--- src/rtl/psum_binarizer.sv ---
// Binarizes the PE-array psum stream against per-channel thresholds and packs
// the resulting activation bits LSB-first into words for the next layer.
module psum_binarizer #(
  parameter int WIDTH          = 14,
  parameter int O_CH           = 64,
  parameter int OUT_ROW_LENGTH = 4,
  parameter int PACK_W         = 9
) (
  input  logic              clk_in,
  input  logic              rst_in,
  input  logic [WIDTH-1:0]  thr_in,
  input  logic              thr_load_in,
  input  logic [WIDTH-1:0]  psum_in,
  input  logic              psum_valid_in,
  output logic [PACK_W-1:0] act_out,
  output logic              act_valid_out,
  output logic              act_last_out,
  output logic              busy_out,
  output logic              err_out
);

  localparam int CH_W  = (O_CH > 1) ? $clog2(O_CH) : 1;
  localparam int ROW_W = (OUT_ROW_LENGTH > 1) ? $clog2(OUT_ROW_LENGTH) : 1;
  localparam int BIT_W = (PACK_W > 1) ? $clog2(PACK_W) : 1;

  localparam logic [CH_W-1:0]  CH_LAST  = CH_W'(O_CH - 1);
  localparam logic [ROW_W-1:0] ROW_LAST = ROW_W'(OUT_ROW_LENGTH - 1);
  localparam logic [BIT_W-1:0] BIT_LAST = BIT_W'(PACK_W - 1);

  typedef enum logic {IDLE, RUN} state_t;

  state_t                   state_q, state_d;
  logic signed [WIDTH-1:0]  thr_q [O_CH];
  logic signed [WIDTH-1:0]  thr_d [O_CH];
  logic [CH_W-1:0]          ld_ptr_q, ld_ptr_d;
  logic [CH_W-1:0]          ch_q, ch_d;
  logic [ROW_W-1:0]         row_q, row_d;
  logic [BIT_W-1:0]         bit_cnt_q, bit_cnt_d;
  logic [PACK_W-1:0]        sr_q, sr_d;
  logic [PACK_W-1:0]        act_q, act_d;
  logic                     act_valid_q, act_valid_d;
  logic                     act_last_q, act_last_d;
  logic                     err_q, err_d;

  logic                     accept;
  logic                     hit;
  logic                     frame_end;
  logic                     word_full;
  logic [PACK_W-1:0]        word;

  // Folded batch-norm: activation fires when psum reaches the channel threshold.
  function automatic logic thr_hit(input logic signed [WIDTH-1:0] p,
                                   input logic signed [WIDTH-1:0] t);
    return p >= t;
  endfunction

  assign accept    = psum_valid_in && !thr_load_in;
  assign hit       = thr_hit($signed(psum_in), thr_q[ch_q]);
  assign frame_end = (ch_q == CH_LAST) && (row_q == ROW_LAST);
  assign word_full = (bit_cnt_q == BIT_LAST);

  always_comb begin
    state_d     = state_q;
    thr_d       = thr_q;
    ld_ptr_d    = ld_ptr_q;
    ch_d        = ch_q;
    row_d       = row_q;
    bit_cnt_d   = bit_cnt_q;
    sr_d        = sr_q;
    act_d       = act_q;
    act_valid_d = 1'b0;
    act_last_d  = 1'b0;
    err_d       = err_q;
    word        = sr_q;

    // A load races the psum (dropped) or a frame that may read the entry.
    if (thr_load_in) begin
      thr_d[ld_ptr_q] = thr_in;
      ld_ptr_d        = (ld_ptr_q == CH_LAST) ? '0 : ld_ptr_q + 1'b1;
      if (psum_valid_in || (state_q == RUN)) err_d = 1'b1;
    end

    if (accept) begin
      word[bit_cnt_q] = hit;
      if (word_full || frame_end) begin
        act_d       = word;
        act_valid_d = 1'b1;
        act_last_d  = frame_end;
        sr_d        = '0;
        bit_cnt_d   = '0;
      end else begin
        sr_d      = word;
        bit_cnt_d = bit_cnt_q + 1'b1;
      end

      if (row_q == ROW_LAST) begin
        row_d = '0;
        ch_d  = (ch_q == CH_LAST) ? '0 : ch_q + 1'b1;
      end else begin
        row_d = row_q + 1'b1;
      end

      state_d = frame_end ? IDLE : RUN;
    end
  end

  always_ff @(posedge clk_in or negedge rst_in) begin
    if (!rst_in) begin
      state_q     <= IDLE;
      for (int i = 0; i < O_CH; i++) thr_q[i] <= '0;
      ld_ptr_q    <= '0;
      ch_q        <= '0;
      row_q       <= '0;
      bit_cnt_q   <= '0;
      sr_q        <= '0;
      act_q       <= '0;
      act_valid_q <= 1'b0;
      act_last_q  <= 1'b0;
      err_q       <= 1'b0;
    end else begin
      state_q     <= state_d;
      thr_q       <= thr_d;
      ld_ptr_q    <= ld_ptr_d;
      ch_q        <= ch_d;
      row_q       <= row_d;
      bit_cnt_q   <= bit_cnt_d;
      sr_q        <= sr_d;
      act_q       <= act_d;
      act_valid_q <= act_valid_d;
      act_last_q  <= act_last_d;
      err_q       <= err_d;
    end
  end

  assign act_out       = act_q;
  assign act_valid_out = act_valid_q;
  assign act_last_out  = act_last_q;
  assign busy_out      = (state_q == RUN);
  assign err_out       = err_q;

endmodule

--- config.mk ---
export PLATFORM = asap7
export DESIGN_NAME = psum_binarizer
export DESIGN_NICKNAME = d
export VERILOG_FILES = /design/src/rtl/psum_binarizer.sv
export SDC_FILE = /design/constraint.sdc
export NUM_CORES = 1
export LEC_CHECK = 0
export BUFFER_PORTS_ARGS = -buffer_cell BUFx2_ASAP7_75t_R
export CORE_MARGIN = 1.2
export CORE_UTILIZATION = 50
export CORNER = BC
export CTS_CLUSTER_DIAMETER = 10
export DETAILED_ROUTE_END_ITERATION = 8
export PLACE_DENSITY = 0.76
export SYNTH_ARGS = -nofsm -noshare
export SYNTH_HDL_FRONTEND = slang
export SYNTH_SLANG_ARGS = --single-unit
--- constraint.sdc ---
# times in ps, capacitances in fF
create_clock -name clk_in -period 430 [get_ports clk_in]
set_clock_uncertainty 10 [all_clocks]
set_input_delay 43 -clock clk_in [delete_from_list [all_inputs] [get_ports clk_in]]
set_output_delay 43 -clock clk_in [all_outputs]
set_load 3 [all_outputs]
==> impl_metrics.json, run 1 <==
{
  "m4_wirelength_um": 2880,
  "status": "finished with violations",
  "drv_slew": 0,
  "hpwl_um": 11200,
  "end_kind": "flip-flop",
  "finalPower_uw": 17100,
  "die_y_um": 40.2,
  "yosys.area.top_type_share": 0.497,
  "vias": 49800,
  "crit_start": "ch_q[0]",
  "cap_violations": 0,
  "p_leak_uw": 0.399,
  "grt_overflow_total": 0,
  "period_needed_ps": 464,
  "holdCritStartpoint": "thr_in[9]",
  "setup_slack_ps": -33.7,
  "cts_buffers": 50,
  "crit_arrival_ps": 517,
  "async_flop_share": 1.00,
  "synth_area_leaders": "DFFASRHQNx1 (50%), AO21x1 (12%), NOR2x1 (9.8%)",
  "drt-total-wl_um": 17500,
  "cts-root-buf": "BUFx8",
  "clock_sink_count": 936,
  "relSlewSlack": 0.161,
  "fin_crit_sh": 1.08,
  "setup_tns_ps": -524,
  "clk_latency_ps": 82,
  "p_clk_frac": 0.150,
  "grt_pass1_wl_um": 25900,
  "fin_nets": 5819,
  "ioPinCount": 45,
  "die_area_mm2": 0.00162,
  "cts_tree": "built",
  "synth_most_common_cell": "AO21x1",
  "area_growth_pct": 9.01,
  "path_max_fanout": 87,
  "required_ps": 484,
  "drc": 0,
  "post_drt_wl_per_cell_um": 2.83,
  "synthFlopType": "DFFASRHQNx1",
  "ant_nets": 0,
  "core-area_mm2": 0.00142,
  "internal-power_uw": 11000,
  "initial_utilization": 0.504,
  "p_seq_frac": 0.391,
  "cts_max_path_buffers": 3,
  "switching_share": 0.355,
  "grt_usage": 0.126,
  "max_freq_mhz": 2160,
  "yosys.cell_types.count": 45,
  "grt_pass1_vias": 42900,
  "drt_iter0_markers": 1491,
  "worstHoldPathType": "input pin to flip-flop",
  "ys_seq_area_frac": 0.497,
  "hold_viol": 0,
  "p_comb_frac": 0.459,
  "wl_m3_um": 8520,
  "h-tree-depth": 2,
  "yosys_warnings": 1,
  "grt_max_degree": 88,
  "power_density_mw_per_mm2": 22000,
  "drt-m2-wl_um": 5650,
  "syn_area_um2": 714,
  "n_antenna_cell": 0,
  "setup_violations": 17,
  "synth-seq-cells": 936,
  "clk_pin_slew_ps": 16,
  "gp_congestion": 0.639,
  "violations": "setup timing",
  "worst_slew_pin_slew_ps": 268,
  "crit_type": "flip-flop to flip-flop",
  "port-buffer-count": 44,
  "synth_commonest_cells": "AO21x1 (975), DFFASRHQNx1 (936), NOR2x1 (804), BUFx2 (442), NAND2x1 (409)",
  "p_switching_uw": 6070,
  "drive_gt1_frac": 0.189,
  "nFillCells": 6986,
  "crit_path_start_kind": "flip-flop",
  "avgSynthCellArea_um2": 0.142,
  "dieWidth_um": 40.2,
  "firstDrtPassIters": 5,
  "r2r_start": "ch_q[0]",
  "rows": 139,
  "netlist_instances": 5019,
  "vias_per_cell": 8.07,
  "ir_drop_mv": 9.79,
  "synth_top_cell_by_area": "DFFASRHQNx1"
}
state kept, by name, indices dropped and copies added, names as in the netlist:
name	flops
err_out	1
bit_cnt_q	4
act_last_out	1
ch_q	6
thr_q	896
sr_q	9
ld_ptr_q	6
row_q	2
act_out	9
act_valid_out	1
busy_out	1
cell usage in the layout (no fill, tap or decap), types with 10 or more instances in the layout:
cell type and n:
XNOR2x2 14, AND3x1 66, BUFx6f 67, NOR2x1 804, OA21x2 188, DFFASRHQNx1 936
AOI21x1 29, OA211x2 279, AO22x1 34, BUFx8 16, BUFx2 65, INVx1 305
OR2x2 45, TIEHIx1 936, AND2x2 207, BUFx16f 48, OR3x1 58, OR4x1 52
NAND2x1 409, OAI22x1 10, AO21x1 975, BUFx12 11, OAI21x1 30, AO221x1 22
AOI22x1 24, AND4x1 17, BUFx3 122
power groups by stage:
stage | logic [µW] | clock network (µW) | registers [µW]
after floorplan | 6640 | 0 | 6580
after global placement | 7600 | 0 | 6750
after detailed placement | 7670 | 0 | 6750
after CTS | 7710 | 2570 | 6680
after global routing | 8110 | 2660 | 6760
final | 7840 | 2570 | 6690
repair_timing:
item                                    4_1_cts  5_1_grt
cloned                                        0        1
endpoints found under the setup margin        9        9
pin swaps                                     0       12
hold buffers                                 15        1
setup buffers                                 2        4
gates resized for setup                       0        6
endpoints found under the hold margin       144        2
worst max-delay path, cell delays in order (launching register included):
cell and delay, ps:
DFFASRHQNx1 47, BUFx3 19, BUFx24 21, OA211x2 63
OA21x2 19, OR4x1 30, AND3x1 19, OR4x1 31
XNOR2x2 25, AND5x1 32, OAI21x1 9, OA211x2 34
BUFx6f 19, OAI22x1 12
per-stage QoR:
stage / instance area, µm² / cells / util / hold WS, ps / setup slack [ps]
floorplan: 755 / 5954 / - / 16.1 / 47.0
global placement: 754 / 6060 / 0.532 / 27.7 / 3.41
detailed placement: 754 / 6060 / 0.532 / 28.0 / 0.689
CTS: 778 / 6168 / 0.549 / 0.178 / 7.68
global route: 779 / 6174 / 0.550 / 2.78 / -6.31
finish: 779 / 6174 / 0.550 / 6.51 / -33.7
final timing paths:
kind                              endpoint  slack (ps)  depth (start not counted)
worst max-delay path               sr_q[0]         -34                         13
worst min-delay path            thr_q[625]           7                          3
worst max register to register     sr_q[0]         -34                         13
worst min register to register     sr_q[3]          28                          1
max in group asynchronous        thr_q[83]         279                          5
min in group asynchronous        thr_q[66]          17                          5
cells by family after synthesis:
kind of cell,Yosys count,synth area share
buf+inv,779,0.0681
compound gates,1618,0.225
other cells,1,0.0000612
flops,936,0.497
xor+xnor,16,0.00361
fa+ha+maj,2,0.000367
simple gates,1667,0.206
metal layers:
| layer | share of wire | global-route usage | up-vias |
|---|---|---|---|
| M1 | - | - | 17300 |
| M4 | 0.17 | 0.0330 | 274 |
| M3 | 0.49 | 0.255 | 4173 |
| M2 | 0.32 | 0.312 | 28100 |
| M5 | 0.022 | 0.0208 | 4 |
| M6 | 0.00011 | 0 | 0 |
| M7 | 0 | 0 | - |
cell type report:
cell class	instances	area [µm²]	area share
inverters	308	13.8	0.0177
flip-flops and latches	936	355	0.456
well taps	348	10.1	0.0130
clock inverters	11	1.43	0.00183
multi-input cells	3303	311	0.399
repair buffers	252	25.6	0.0329
clock buffers	80	21.0	0.0270
tie cells	936	40.9	0.0526
No activity file was read; power rests on OpenSTA's default activity.
==> inputs of run 2 (changes only) <==
--- a/config.mk
+++ b/config.mk
@@ -5,6 +5,7 @@
 export SDC_FILE = /design/constraint.sdc
 export NUM_CORES = 1
 export LEC_CHECK = 0
+export ABC_AREA = 1
 export BUFFER_PORTS_ARGS = -buffer_cell BUFx2_ASAP7_75t_R
 export CORE_MARGIN = 1.2
 export CORE_UTILIZATION = 50
==> run 2 against run 1 <==
Against the previous run:
- the flow finishes with violations (slew limit)
- wire length increased by 16%
- fmax increased by 8.1%
- highest routed layer is now M7
- synthesized cell count increased by 12%
- largest cell class is now multi-input combinational cells
- critical path depth increased by 7
- clock-buffer cell count decreased by 4
- combinational power increased by 11%
==> impl_metrics.json, run 2 <==
{
  "fin_crit_sh": 0.997,
  "hold_viol": 0,
  "violations": "slew limit",
  "drive_gt1_frac": 0.187,
  "layout_commonest_cell": "NAND2x1",
  "grt_usage": 0.135,
  "cts-root-buf": "BUFx8",
  "seq_area_um2": 355,
  "fin_nets": 6460,
  "vias": 55500,
  "synth_commonest_cells": "NAND2x1 (1097), DFFASRHQNx1 (936), OA21x2 (738), NOR2x1 (599), AO21x1 (504)",
  "setup_slack_ps": 1.20,
  "clk_pin_slew_ps": 17,
  "syn_area_um2": 780,
  "clk_latency_ps": 86,
  "required_ps": 488,
  "ir_drop_mv": 7.24,
  "hpwl_um": 12800,
  "synth_top_cell_by_area": "DFFASRHQNx1",
  "dieWidth_um": 41.9,
  "crit_type": "flip-flop to flip-flop",
  "vias_per_cell": 8.12,
  "worstHoldPathType": "input pin to asynchronous set/reset pin",
  "setup_tns_ps": 0,
  "setup_violations": 0,
  "netlist_instances": 5605,
  "die_area_mm2": 0.00176,
  "cts_max_path_buffers": 3,
  "crit_path_start_kind": "flip-flop",
  "synth-seq-cells": 936,
  "yosys.cell_types.count": 35,
  "grt_pass1_wl_um": 29400,
  "cap_violations": 0,
  "end_kind": "flip-flop",
  "p_leak_uw": 0.446,
  "initial_utilization": 0.505,
  "regMostFlops": "thr_q",
  "core-area_mm2": 0.00154,
  "largest_register_ffs": 896,
  "power_density_mw_per_mm2": 19800,
  "gp_congestion": 0.605,
  "clock_sink_count": 936,
  "drt_iter0_markers": 1188,
  "worst_slew_pin_slew_ps": 329,
  "h-tree-depth": 2,
  "ant_nets": 0,
  "period_needed_ps": 429,
  "crit_arrival_ps": 486,
  "port-buffer-count": 44,
  "ys_seq_area_frac": 0.455,
  "synth_area_leaders": "DFFASRHQNx1 (45%), NAND2x1 (12%), OA21x2 (9.7%)",
  "yosys_warnings": 1,
  "grt_pass1_vias": 47500,
  "synth_most_common_cell": "NAND2x1",
  "avgSynthCellArea_um2": 0.139,
  "n_antenna_cell": 0,
  "yosys.area.top_type_share": 0.455,
  "drv_slew": 18,
  "drt-total-wl_um": 20300,
  "grt_overflow_total": 0,
  "post_drt_wl_per_cell_um": 2.97,
  "cts_buffers": 53,
  "reg2regPathDepth": 20,
  "grt_max_degree": 104,
  "nFillCells": 7734,
  "status": "finished with violations",
  "drc": 0,
  "rows": 145,
  "multi_input_area_um2": 370,
  "relSlewSlack": -0.0269,
  "max_freq_mhz": 2330,
  "die_y_um": 41.9,
  "path_max_fanout": 27,
  "dpl_worst_slack_ps": 19.2,
  "most-common-layout-cells": "NAND2x1 (1094), DFFASRHQNx1 (936), TIEHIx1 (936)",
  "synthFlopType": "DFFASRHQNx1",
  "cts_tree": "built",
  "area_growth_pct": 8.87,
  "ioPinCount": 45,
  "firstDrtPassIters": 4,
  "async_flop_share": 1.00
}
==> run 2: cell types whose count changed in the layout (fill, tap and decap cells not counted), sizes merged, moves of 51 or more <==
cell and delta:
AO21 -471, INV +116, OA211 -273, NAND2 +688
AOI21 +343, OA21 +550, OR4 -51, OAI21 +256
OR3 -56, NOR2 -203, AND2 -137
==> run 2: timing repair <==
action                                 4_1_cts  5_1_grt
setup buffers                                0       12
setup endpoints to repair                    0       17
resized for setup                            0       27
hold buffers                                25        0
endpoints found under the hold margin      207        0
==> run 2: where the power goes <==
group	switching [µW]	leakage (µW)	total, µW	internal [µW]
Sequential	790	0.114	5470	4680
Clock	1280	0.0222	2650	1370
Combinational	5040	0.310	8720	3670
Total	7110	0.446	16800	9720
==> run 2: final timing paths <==
path                                  from  slack, ps    endpoint
worst max-delay path               ch_q[0]          1     sr_q[3]
worst min-delay path                rst_in          5  thr_q[466]
worst max register to register     ch_q[0]          1     sr_q[3]
worst min register to register  act_out[8]         28  act_out[8]
max in group asynchronous           rst_in        225  thr_q[230]
min in group clk_in              thr_in[6]          6  thr_q[804]
==> run 2: cell type report <==
class	instances	share of cell area
clock buffer	76	0.0239
clock inverter	23	0.00527
timing repair buffer	269	0.0339
tie	936	0.0482
inverter	418	0.0222
tap	363	0.0125
timing repair inverter	1	0.000137
sequential	936	0.418
multi-input combinational	3813	0.436
==> run 2: kinds of logic after synthesis <==
family | count (synthesis) | synth area share
compound gates | 1940 | 0.259
flops | 936 | 0.455
other cells | 1 | 0.0000561
buf+inv | 855 | 0.0705
simple gates | 1863 | 0.213
xor+xnor | 10 | 0.00206
==> run 2: through the flow <==
stage | std cells | area [µm²] | power [µW] | utilization | hold slack, ps
finish | 6835 | 849 | 16800 | 0.550 | 4.68
global route | 6835 | 849 | 17300 | 0.550 | 3.86
CTS | 6815 | 845 | 16500 | 0.547 | 2.38
detailed placement | 6691 | 818 | 13900 | 0.530 | 28.5
global placement | 6691 | 818 | 13800 | 0.530 | 28.5
floorplan | 6540 | 821 | 12900 | - | 16.1
==> run 2: metal layers <==
layer  global-route usage  wire (µm)
M7               0.000597         16
M6                      0         22
M5                 0.0180        369
M4                 0.0334       3310
M3                  0.280      10100
M2                  0.327       6460
==> run 2: worst max-delay path: stages, from the launching register on <==
cell         delay (ps)
DFFASRHQNx1          49
BUFx10               24
CKINVDCx16           13
BUFx6f               26
BUFx3                31
NAND2x1              10
AO21x1               15
AOI21x1              11
OAI21x1              16
NOR2x1               15
NOR2x1               17
AOI21x1              15
AOI21x1              14
AOI21x1              11
OAI21x1              11
NOR2x1               10
AOI21x1              15
BUFx6f               18
BUFx6f               17
AOI21x1              10
OAI21x1              10
